$ cat src/rtl/riscv_enc_pkg.sv
// Shared types and constants for the RISC-V instruction encoder.
// IMM_RANGE_CHECK_EN (optional define) enables immediate range checking in instr_pack.
package riscv_enc_pkg;

  typedef enum logic [2:0] {
    FmtR = 3'd0,
    FmtI = 3'd1,
    FmtS = 3'd2,
    FmtB = 3'd3,
    FmtU = 3'd4,
    FmtJ = 3'd5
  } fmt_e;

  localparam logic [6:0] OpcOp     = 7'h33;
  localparam logic [6:0] OpcOpImm  = 7'h13;
  localparam logic [6:0] OpcLoad   = 7'h03;
  localparam logic [6:0] OpcStore  = 7'h23;
  localparam logic [6:0] OpcBranch = 7'h63;
  localparam logic [6:0] OpcJal    = 7'h6f;
  localparam logic [6:0] OpcJalr   = 7'h67;
  localparam logic [6:0] OpcLui    = 7'h37;
  localparam logic [6:0] OpcAuipc  = 7'h17;

  localparam logic [31:0] InstrNop = 32'h0000_0013;

  // True when v is the sign extension of its low w bits.
  function automatic logic fits_signed(logic [31:0] v, int unsigned w);
    logic [31:0] s;
    s = $signed(v) >>> (w - 1);
    return (s == '0) || (s == '1);
  endfunction

endpackage

$ cat src/rtl/instr_pack.sv
// Combinational packing of decoded fields into a 32-bit RISC-V word plus error flag.
// IMM_RANGE_CHECK_EN adds immediate range checking to the error flag.
module instr_pack
  import riscv_enc_pkg::*;
(
  input  logic [2:0]  fmt_i,
  input  logic [6:0]  opcode_i,
  input  logic [4:0]  rd_i,
  input  logic [2:0]  funct3_i,
  input  logic [4:0]  rs1_i,
  input  logic [4:0]  rs2_i,
  input  logic [6:0]  funct7_i,
  input  logic [31:0] imm_i,
  output logic [31:0] instr_o,
  output logic        err_o
);

  logic illegal;

  always_comb begin
    instr_o = InstrNop;
    illegal = 1'b0;
    case (fmt_i)
      FmtR: instr_o = {funct7_i, rs2_i, rs1_i, funct3_i, rd_i, opcode_i};
      FmtI: instr_o = {imm_i[11:0], rs1_i, funct3_i, rd_i, opcode_i};
      FmtS: instr_o = {imm_i[11:5], rs2_i, rs1_i, funct3_i, imm_i[4:0], opcode_i};
      FmtB: instr_o = {imm_i[12], imm_i[10:5], rs2_i, rs1_i, funct3_i, imm_i[4:1], imm_i[11],
                       opcode_i};
      FmtU: instr_o = {imm_i[31:12], rd_i, opcode_i};
      FmtJ: instr_o = {imm_i[20], imm_i[10:1], imm_i[11], imm_i[19:12], rd_i, opcode_i};
      default: begin
        instr_o = InstrNop;
        illegal = 1'b1;
      end
    endcase
  end

`ifdef IMM_RANGE_CHECK_EN
  logic imm_err;

  always_comb begin
    imm_err = 1'b0;
    case (fmt_i)
      FmtI, FmtS: imm_err = !fits_signed(imm_i, 12);
      FmtB:       imm_err = !fits_signed(imm_i, 13) || imm_i[0];
      FmtJ:       imm_err = !fits_signed(imm_i, 21) || imm_i[0];
      FmtU:       imm_err = |imm_i[11:0];
      default:    imm_err = 1'b0;
    endcase
  end

  assign err_o = illegal | imm_err;
`else
  assign err_o = illegal;
`endif

endmodule

$ cat src/rtl/instr_encoder.sv
// Streams encoded instruction words with byte addresses through a registered output plus skid.
// IMM_RANGE_CHECK_EN (optional define) is honoured by the instr_pack sub-module.
module instr_encoder
  import riscv_enc_pkg::*;
#(
  parameter int unsigned        ADDR_W     = 32,
  parameter logic [ADDR_W-1:0] RESET_ADDR = '0
) (
  input  logic              clk,
  input  logic              rst,
  input  logic              in_valid,
  output logic              in_ready,
  input  logic [2:0]        in_fmt,
  input  logic [6:0]        in_opcode,
  input  logic [4:0]        in_rd,
  input  logic [2:0]        in_funct3,
  input  logic [4:0]        in_rs1,
  input  logic [4:0]        in_rs2,
  input  logic [6:0]        in_funct7,
  input  logic [31:0]       in_imm,
  input  logic              addr_load,
  input  logic [ADDR_W-1:0] addr_load_val,
  output logic              out_valid,
  input  logic              out_ready,
  output logic [31:0]       out_instr,
  output logic [ADDR_W-1:0] out_addr,
  output logic              out_err,
  output logic [15:0]       err_count
);

  logic [31:0]       pack_instr;
  logic              pack_err;
  logic [ADDR_W-1:0] word_addr;
  logic              accept;
  logic              out_free;

  logic [ADDR_W-1:0] cnt_q, cnt_d;
  logic              out_valid_q, out_valid_d;
  logic [31:0]       out_instr_q, out_instr_d;
  logic [ADDR_W-1:0] out_addr_q, out_addr_d;
  logic              out_err_q, out_err_d;
  logic              skid_valid_q, skid_valid_d;
  logic [31:0]       skid_instr_q, skid_instr_d;
  logic [ADDR_W-1:0] skid_addr_q, skid_addr_d;
  logic              skid_err_q, skid_err_d;
  logic [15:0]       err_count_q, err_count_d;
  logic              issue_err;

  instr_pack u_pack (
    .fmt_i    (in_fmt),
    .opcode_i (in_opcode),
    .rd_i     (in_rd),
    .funct3_i (in_funct3),
    .rs1_i    (in_rs1),
    .rs2_i    (in_rs2),
    .funct7_i (in_funct7),
    .imm_i    (in_imm),
    .instr_o  (pack_instr),
    .err_o    (pack_err)
  );

  // The skid only fills while the output is stalled, so it alone gates input acceptance.
  assign in_ready  = !skid_valid_q && !rst;
  assign accept    = in_valid && in_ready;
  assign out_free  = !out_valid_q || out_ready;
  assign word_addr = addr_load ? addr_load_val : cnt_q;

  always_comb begin
    cnt_d        = cnt_q;
    out_valid_d  = out_valid_q;
    out_instr_d  = out_instr_q;
    out_addr_d   = out_addr_q;
    out_err_d    = out_err_q;
    skid_valid_d = skid_valid_q;
    skid_instr_d = skid_instr_q;
    skid_addr_d  = skid_addr_q;
    skid_err_d   = skid_err_q;
    err_count_d  = err_count_q;
    issue_err    = 1'b0;

    if (accept) begin
      cnt_d = word_addr + ADDR_W'(4);
    end else if (addr_load) begin
      cnt_d = addr_load_val;
    end

    if (out_free) begin
      if (skid_valid_q) begin
        out_valid_d  = 1'b1;
        out_instr_d  = skid_instr_q;
        out_addr_d   = skid_addr_q;
        out_err_d    = skid_err_q;
        skid_valid_d = 1'b0;
        issue_err    = skid_err_q;
      end else if (accept) begin
        out_valid_d = 1'b1;
        out_instr_d = pack_instr;
        out_addr_d  = word_addr;
        out_err_d   = pack_err;
        issue_err   = pack_err;
      end else begin
        out_valid_d = 1'b0;
      end
    end else if (accept) begin
      skid_valid_d = 1'b1;
      skid_instr_d = pack_instr;
      skid_addr_d  = word_addr;
      skid_err_d   = pack_err;
    end

    // Errors are counted as words enter the output register, not when parked in the skid.
    if (issue_err && (err_count_q != 16'hffff)) begin
      err_count_d = err_count_q + 16'd1;
    end
  end

  always_ff @(posedge clk) begin
    if (rst) begin
      cnt_q        <= RESET_ADDR;
      out_valid_q  <= 1'b0;
      out_instr_q  <= '0;
      out_addr_q   <= '0;
      out_err_q    <= 1'b0;
      skid_valid_q <= 1'b0;
      skid_instr_q <= '0;
      skid_addr_q  <= '0;
      skid_err_q   <= 1'b0;
      err_count_q  <= '0;
    end else begin
      cnt_q        <= cnt_d;
      out_valid_q  <= out_valid_d;
      out_instr_q  <= out_instr_d;
      out_addr_q   <= out_addr_d;
      out_err_q    <= out_err_d;
      skid_valid_q <= skid_valid_d;
      skid_instr_q <= skid_instr_d;
      skid_addr_q  <= skid_addr_d;
      skid_err_q   <= skid_err_d;
      err_count_q  <= err_count_d;
    end
  end

  assign out_valid = out_valid_q;
  assign out_instr = out_instr_q;
  assign out_addr  = out_addr_q;
  assign out_err   = out_err_q;
  assign err_count = err_count_q;

endmodule

$ cat config.mk
export PLATFORM = ihp-sg13g2
export DESIGN_NAME = instr_encoder
export DESIGN_NICKNAME = d
export VERILOG_FILES = /design/src/rtl/riscv_enc_pkg.sv /design/src/rtl/instr_pack.sv /design/src/rtl/instr_encoder.sv
export SDC_FILE = /design/constraint.sdc
export NUM_CORES = 1
export LEC_CHECK = 0
export ABC_AREA = 0
export BUFFER_PORTS_ARGS = -buffer_cell sg13g2_buf_2
export CAP_MARGIN = 40
export CORE_MARGIN = 17
export CORE_UTILIZATION = 30
export DETAILED_ROUTE_END_ITERATION = 16
export PLACE_DENSITY = 0.47
export SLEW_MARGIN = 25
export SYNTH_ARGS = -nofsm -noshare
export SYNTH_HDL_FRONTEND = slang
export SYNTH_HIERARCHICAL = 1
export SYNTH_SLANG_ARGS = --single-unit
$ cat constraint.sdc
create_clock -name clk -period 3.15 [get_ports clk]
set_input_delay 0.4725 -clock clk [delete_from_list [all_inputs] [get_ports clk]]
set_output_delay 0.4725 -clock clk [all_outputs]
set_load 0.05 [all_outputs]
==> results of run 1 <==
==> placed cells by master, fill, tap and decap left out, types with 30 or more instances in the layout <==
cell type / n
nor2_1: 184
buf_2: 187
buf_8: 33
inv_1: 39
and2_1: 48
nor2b_1: 30
nand2_1: 160
dfrbpq_1: 180
a21oi_1: 174
mux2_1: 48
o21ai_1: 34
nor3_1: 40
tiehi: 180
buf_1: 120
==> cell type report <==
class                   instances  area, sq um  area share
clock buffers                  49         1500      0.0671
clock inverters                12         65.3     0.00291
inverters                      27          147     0.00655
multi-input cells             856         8000       0.357
flip-flops and latches        180         8820       0.393
tie cells                     180         1310      0.0583
repair buffers                308         2580       0.115
==> worst min-delay path by stage <==
stage / cells past startpoint / slack, ns / to
after global placement: 2 / 0.28 / out_addr[31]
after detailed placement: 2 / 0.29 / skid_instr_q[15]
after floorplan: 2 / 0.28 / skid_instr_q[0]
after global routing: 2 / 0.31 / out_addr[9]
after CTS: 2 / 0.30 / skid_instr_q[15]
final: 2 / 0.29 / out_addr[8]
==> cell families after synthesis <==
group | count (synthesis)
flip-flops | 180
AND/OR/NAND/NOR | 554
XOR/XNOR | 9
AO/OA/AOI/OAI | 239
buffers and inverters | 136
other | 1
multiplexers | 54
==> per-stage QoR <==
step / util / total power [W]
after floorplan: - / 0.00357
after global placement: 0.351 / 0.00372
after detailed placement: 0.351 / 0.00372
after CTS: 0.378 / 0.00606
after global routing: 0.378 / 0.00621
final: 0.378 / 0.00599
==> routing by layer <==
layer	share of wire	global-route usage	up-vias
Metal1	-	-	4740
Metal2	0.51	0.158	3686
Metal3	0.49	0.124	49
Metal4	0.0053	0	0
Metal5	0	0	-
==> power by group <==
group          switching (W)  total, W  internal, W
clock network       0.000786   0.00231      0.00152
registers          0.0000225   0.00321      0.00319
logic               0.000304  0.000476     0.000171
==> flip-flops by register name (all words and copies together) (netlist names) <==
register / flops
cnt_q: 32
out_addr: 32
out_instr: 32
skid_addr_q: 32
skid_instr_q: 32
err_count: 16
out_err: 1
out_valid: 1
skid_err_q: 1
skid_valid_q: 1
==> worst register-to-register path, stage delays in order, from the launching register on <==
cell	delay, ns
dfrbpq_1	0.21
nor2b_1	0.34
nand3_1	0.46
buf_1	0.23
buf_4	0.13
buf_1	0.14
nand2_1	0.06
a21oi_1	0.07
==> results.yml, run 1 <==
cells_and_area:
  final_cells: 1612
  fillCellCount: 3911
  syn_to_final_growth_pct: 23.6
  nets: 1706
  design_area_sq_um: 22400
  diodes: 0
  layout-drive-gt1-share: 0.160
die:
  die_area_sq_um: 78300
  fp-row-count: 64
  ios: 187
  core_sq_um: 59300
  dieWidth_um: 280
  taps: 0
  dieHeight_um: 280
  start_util: 0.306
job:
  maxCapViolations: 0
run_status:
  violations: "max-fanout violations"
  status: "finished with violations"
critical_path:
  critical_path_class: "input pin to register"
  rr_worst_depth: 7
  cp_common_cell: "buf_1"
  critPathBufInv: 4
  critPathCapture: "cnt_q[27]"
  slowest_delay_ns: 0.41
  r2r-start: "out_valid"
  cp_slowest_cell: "nand4_1"
  cp-startpoint: "addr_load"
  r2r-end: "skid_instr_q[12]"
  crit_chain: "buf_2 -> buf_1 -> buf_1 -> mux2_2 -> and3_2 -> nand4_1 -> buf_1 -> nor3_1 -> mux2_1"
  crit_family: "simple AND/OR/NAND/NOR gates"
  arrival_ns: 2.29
  crit_fanout: 8
  cp-start-kind: "input pin"
  crit_required_ns: 3.42
  end_kind: "register"
  reg2reg_slack_ns: 1.37
  cp_num_cells: 9
place:
  dp.final_hpwl_um: 33500
  placed_cell_area_sq_um: 20900
  gp_congestion: 0.493
  io_buffers: 186
  pre_cts_ws_ns: 0.656
  placed_cells: 1551
power_and_ir_drop:
  cellPowerDensity_nw_per_um2: 267
  p_leak_nw: 2390
  max-vdd-ir-drop_mv: 3.25
clock_tree:
  cts_buffer_depth: 3
  cts_resized: 0
  clkSinkCount: 180
  clkLatencyLatePin_ns: 0.38
  holdBufCountCts: 0
  cts_made_buffers: 49
  htreeDepth: 5
  root_buffer: "buf_8"
  cts_tree: "done"
  postCtsSetupRepairBufs: 0
  clkTransAtPathRegs_ns: 0.03
timing:
  setup-tns-final_ns: 0
  finalMaxSlewViolations: 0
  tightestPinTransition_ns: 0.473
  min_period_over_period: 0.642
  drv_fanout: 1
  clock_skew_ns: 0.0109
  hold_slack_ns: 0.293
  finalWorstSetupSlack_ns: 1.13
  finalSetupViolations: 0
  clock.fmax_ghz: 0.494
  hold_violations: 0
  layout_min_cycle_time_ns: 2.02
  slew_headroom: 0.811
  rsz0062_at_grt: "false"
yosys:
  yosys.area.top_type: "dfrbpq_1"
  synth-seq-cells: 180
  seq_area_frac_synth: 0.486
  synth_compound_area_frac: 0.124
  syn_avg_cell_area_sq_um: 15.5
  netlist_instances: 1173
  yosysWarnings: 4
  yosys.area_share.xor_xnor: 0.00720
  synth_comb_area_leader: "simple AND/OR/NAND/NOR gates"
  ys_top_cells_by_count: "184 x nor2_1, 180 x dfrbpq_1, 174 x a21oi_1, 160 x nand2_1, 72 x buf_1"
  synthSimpleGateAreaFrac: 0.254
  ys.flop_type: "dfrbpq_1"
  synth_cell_types: 40
  netlist_top_cells_area: "dfrbpq_1 49%, a21oi_1 8.7%, nor2_1 7.4%"
  synthMuxAreaShare: 0.0556
  synth_top_cell_area_share: 0.486
  yosysMostFrequentCell: "nor2_1"
  synthesis.area_sq_um: 18100
min_path:
  min_from: "out_addr[8]"
  min_path_type: "register to register"
global_route:
  gr-usage-all-layers: 0.0698
  grt-ovfl-total: 0
  antenna_found_initial: 0
  grt_pass1_vias: 9135
  grt_start_max_net_pins: 17
  grt_pass1_wl_um: 63100
drt:
  wl_per_cell_um: 26.1
  wl_metal4_um: 225
  wl_metal2_um: 21400
  drt-initial-drc-count: 306
  first_pass_iters: 6
  via_per_inst: 5.26
  drc: 0
  ant_nets: 0
  wl_metal3_um: 20500
  num_vias: 8475
  wirelength_um: 42100
Note: power is estimated with default switching activity, not from simulation.
==> run 2: changes to the inputs <==
==> constraint.sdc (replaced) <==
create_clock -name clk -period 1.9 [get_ports clk]
set_input_delay 0.285 -clock clk [delete_from_list [all_inputs] [get_ports clk]]
set_output_delay 0.285 -clock clk [all_outputs]
set_load 0.05 [all_outputs]
==> results.yml, run 2 (synthesized netlist as in run 1, its figures left out) <==
run_status:
  status: "finished with violations"
  violations: "max-fanout violations"
critical_path:
  end_kind: "output pin"
  crit_fanout: 8
  arrival_ns: 1.41
  cp-start-kind: "register"
  critical_path_class: "register to output pin"
  reg2reg_slack_ns: 0.35
  crit_required_ns: 1.62
global_route:
  grt-ovfl-total: 0
  gr-usage-all-layers: 0.0704
  grt_pass1_wl_um: 63400
  grt_start_max_net_pins: 17
  antenna_found_initial: 0
  grt_pass1_vias: 9192
cells_and_area:
  syn_to_final_growth_pct: 24.9
  final_common_cell: "buf_2"
  layout-drive-gt1-share: 0.174
  design_area_sq_um: 22700
  diodes: 0
  nets: 1723
  final_cell_mix: "207 x buf_2, 184 x nor2_1, 180 x dfrbpq_1, 180 x tiehi, 174 x a21oi_1"
timing:
  rsz0062_at_grt: "false"
  drv_fanout: 1
  clock.fmax_ghz: 0.589
  finalSetupViolations: 0
  slew_headroom: 0.867
  setup-tns-final_ns: 0
  layout_min_cycle_time_ns: 1.70
  hold_slack_ns: 0.150
  finalMaxSlewViolations: 0
  min_period_over_period: 0.894
  tightestPinTransition_ns: 0.334
  hold_violations: 0
  clock_skew_ns: 0.00414
min_path:
  min_path_type: "input pin to register"
clock_tree:
  clkLatencyLatePin_ns: 0.38
  clkSinkCount: 180
  clkTransAtPathRegs_ns: 0.03
  cts_buffer_depth: 3
  cts_made_buffers: 49
  root_buffer: "buf_8"
  holdBufCountCts: 0
  htreeDepth: 5
  cts_tree: "done"
die:
  dieHeight_um: 280
  ios: 187
  die_area_sq_um: 78300
  fp-row-count: 64
  dieWidth_um: 280
  taps: 0
  start_util: 0.306
  core_sq_um: 59300
place:
  gp_congestion: 0.494
  placed_cell_area_sq_um: 21100
  io_buffers: 186
  dp.final_hpwl_um: 33600
power_and_ir_drop:
  p_leak_nw: 2380
  cellPowerDensity_nw_per_um2: 438
  power.total_w: 0.00993
  max-vdd-ir-drop_mv: 5.59
drt:
  num_vias: 8602
  drc: 0
  via_per_inst: 5.28
  wirelength_um: 42100
  drt-initial-drc-count: 318
  wl_per_cell_um: 25.8
  ant_nets: 0
  first_pass_iters: 4
job:
  maxCapViolations: 0
==> run 2: path summary, 6_finish.rpt <==
check	startpoint	endpoint	depth (start not counted)
max	skid_valid_q	in_ready	5
max reg2reg	out_valid	skid_addr_q[4]	8
min reg2reg	out_addr[9]	out_addr[9]	2
min	in_valid	skid_valid_q	3
==> run 2: layout make-up <==
type	instances	area [sq um]
Timing Repair Buffer	325	2810
Sequential cell	180	8820
Multi-Input combinational cell	856	8000
Clock buffer	49	1500
Inverter	27	147
Fill cell	3874	36700
Clock inverter	12	65.3
Tie cell	180	1310
==> run 2: power breakdown <==
group | internal [W] | switching, W | total (W)
sequential | 0.00529 | 0.0000365 | 0.00532
combinational | 0.000298 | 0.000508 | 0.000807
clock | 0.00252 | 0.00128 | 0.00380
==> run 2: through the flow <==
stage          std cells   util  setup slack [ns]
2_1_floorplan       1352      -             0.397
3_3_place_gp        1567  0.355             0.178
3_5_place_dp        1568  0.355             0.148
4_1_cts             1629  0.382           0.00297
5_1_grt             1629  0.382            0.0282
6_report            1629  0.382             0.202
==> run 2: worst max-delay path: stages, from the launching register on <==
cell and delay [ns]:
dfrbpq_1 0.25, buf_2 0.21, buf_1 0.18, buf_1 0.16, nor2_1 0.08, buf_2 0.15
==> run 2: timing repair <==
action | 4_1_cts | 5_1_grt
gates resized for setup | 0 | 1
setup buffers | 0 | 0
setup endpoints to repair | 0 | 1
==> run 2: metal layers <==
metal   wire length, um  global-route usage
Metal5                0                   0
Metal4              217                   0
Metal3            20300               0.123
Metal2            21600               0.161
==> run 3: changes to the inputs <==
--- a/config.mk
+++ b/config.mk
@@ -6,7 +6,7 @@
 export NUM_CORES = 1
 export LEC_CHECK = 0
 export ABC_AREA = 0
-export BUFFER_PORTS_ARGS = -buffer_cell sg13g2_buf_2
+export BUFFER_PORTS_ARGS = -buffer_cell sg13g2_buf_4
 export CAP_MARGIN = 40
 export CORE_MARGIN = 17
 export CORE_UTILIZATION = 30
@@ -15,5 +15,4 @@
 export SLEW_MARGIN = 25
 export SYNTH_ARGS = -nofsm -noshare
 export SYNTH_HDL_FRONTEND = slang
-export SYNTH_HIERARCHICAL = 1
 export SYNTH_SLANG_ARGS = --single-unit
==> results.yml, run 3 <==
run_status:
  status: "finished with violations"
  violations: "max-fanout violations"
cells_and_area:
  final_common_cell: "nand2_1"
  final_cell_mix: "214 x nand2_1, 189 x buf_4, 180 x dfrbpq_1, 180 x tiehi, 146 x nor2_1"
  layout-drive-gt1-share: 0.156
  nets: 1680
  final_cells: 1586
  fillCellCount: 3640
  diodes: 0
  syn_to_final_growth_pct: 33.9
power_and_ir_drop:
  p_leak_nw: 2230
  max-vdd-ir-drop_mv: 14.2
  cellPowerDensity_nw_per_um2: 431
critical_path:
  r2r-start: "skid_valid_q"
  r2r-end: "cnt_q[28]"
  crit_fanout: 8
  cp-start-kind: "register"
  critPathCapture: "cnt_q[28]"
  rr_worst_depth: 7
  end_kind: "register"
  crit_required_ns: 2.16
  critical_path_class: "register to register"
  arrival_ns: 1.93
  reg2reg_slack_ns: 0.23
  cp-startpoint: "skid_valid_q"
timing:
  setup-tns-final_ns: 0
  slew_headroom: 0.849
  tightestPinTransition_ns: 0.378
  drv_fanout: 1
  finalMaxSlewViolations: 0
  rsz0062_at_grt: "false"
  layout_min_cycle_time_ns: 1.67
  clock_skew_ns: 0.00667
  finalSetupViolations: 0
  hold_violations: 0
  clock.fmax_ghz: 0.600
  min_period_over_period: 0.878
clock_tree:
  htreeDepth: 5
  clkSinkCount: 180
  cts_tree: "done"
  root_buffer: "buf_8"
  holdBufCountCts: 0
  cts_resized: 0
  clkLatencyLatePin_ns: 0.38
  postCtsSetupRepairBufs: 0
  cts_made_buffers: 49
  cts_buffer_depth: 3
  clkTransAtPathRegs_ns: 0.03
yosys:
  yosys.area.top_type: "dfrbpq_1"
  synth_top_cell_area_share: 0.510
  yosysWarnings: 1
  synth_cell_types: 32
  synthesis.area_sq_um: 17300
  seq_area_frac_synth: 0.510
  synth-seq-cells: 180
  netlist_top_cells_area: "dfrbpq_1 51%, nand2_1 9.0%, a21oi_1 6.9%"
  syn_avg_cell_area_sq_um: 15.5
  ys_top_cells_by_count: "214 x nand2_1, 180 x dfrbpq_1, 146 x nor2_1, 131 x a21oi_1, 84 x buf_1"
  ys.flop_type: "dfrbpq_1"
  yosysMostFrequentCell: "nand2_1"
  netlist_instances: 1119
die:
  die_area_sq_um: 75200
  taps: 0
  core_sq_um: 57000
  dieHeight_um: 274
  start_util: 0.303
  fp-row-count: 63
  ios: 187
  dieWidth_um: 274
drt:
  ant_nets: 0
  wl_per_cell_um: 25.6
  drt-initial-drc-count: 310
  drc: 0
  via_per_inst: 5.32
  num_vias: 8431
  first_pass_iters: 4
  wirelength_um: 40600
global_route:
  grt_pass1_wl_um: 62300
  grt-ovfl-total: 0
  antenna_found_initial: 0
  gr-usage-all-layers: 0.0707
  grt_start_max_net_pins: 17
  grt_pass1_vias: 9080
place:
  io_buffers: 186
  gp_congestion: 0.589
  placed_cells: 1525
  dp.final_hpwl_um: 32700
job:
  maxCapViolations: 0
min_path:
  min_path_type: "input pin to register"
==> run 3: cell count changes after synthesis, moves of 7 or more <==
cell     previous run  this run
a21oi_1           174       131
inv_1              27        13
nor2_1            184       146
buf_1              72        84
nand2_1           160       214
nand3_1            29        22
and2_1             48        19
xor2_1              2        13
nor4_1              2        10
o21ai_1            34        83
buf_2              20         8
==> run 3: cell families (layout without fill, tap and decap cells) <==
logic type | count (synthesis) | after routing | synth area share
compound gates | 240 | 240 | 0.129
xor+xnor | 24 | 24 | 0.0201
other cells | 1 | 180 | 0.000419
simple gates | 514 | 514 | 0.237
buf+inv | 108 | 396 | 0.0483
mux | 52 | 52 | 0.0547
flops | 180 | 180 | 0.510
==> run 3: how the worst min path moves through the flow <==
| stage | from | end | slack (ns) | depth (start not counted) |
|---|---|---|---|---|
| after detailed placement | out_addr[12] | out_addr[12] | 0.29 | 2 |
| after floorplan | skid_instr_q[2] | skid_instr_q[2] | 0.28 | 2 |
| after global placement | out_addr[12] | out_addr[12] | 0.29 | 2 |
| after global routing | rst | err_count[11] | 0.04 | 2 |
| final | rst | err_count[11] | 0.07 | 2 |
| after CTS | rst | err_count[11] | 0.03 | 2 |
==> run 3: layout make-up <==
| type | count | area (sq um) | area share |
|---|---|---|---|
| timing repair buffer | 322 | 3760 | 0.162 |
| sequential | 180 | 8820 | 0.381 |
| inverter | 13 | 70.8 | 0.00305 |
| multi-input combinational | 830 | 7640 | 0.330 |
| tie | 180 | 1310 | 0.0564 |
| clock buffer | 49 | 1500 | 0.0649 |
| clock inverter | 12 | 65.3 | 0.00282 |
==> run 3: per-stage QoR <==
step	setup WS (ns)	hold slack, ns	total power [W]	area [sq um]	utilization
floorplan	0.248	0.278	0.00588	18600	-
global placement	0.0477	0.288	0.00625	21600	0.379
detailed placement	0.0498	0.290	0.00625	21600	0.379
CTS	0.241	0.0343	0.0101	23200	0.406
global route	0.0673	0.0352	0.0103	23200	0.406
finish	0.232	0.0673	0.00998	23200	0.406
==> run 3: worst max-delay path: stages, from the launching register on <==
cell and delay, ns:
dfrbpq_1 0.22, inv_1 0.15, and4_1 0.21, nand4_1 0.15, buf_2 0.17, nor4_2 0.31
nor2b_1 0.19, mux2_1 0.17
==> run 3: routing by layer <==
layer   vias up  global-route usage  wire (um)
Metal1     4631                   -          -
Metal2     3747               0.160      20700
Metal3       49               0.125      19700
Metal4        4            0.000398        225
Metal5        -                   0          6
==> run 3: power by group <==
part           switching (W)  internal [W]
combinational       0.000501      0.000358
clock                0.00126       0.00252
sequential         0.0000412       0.00530
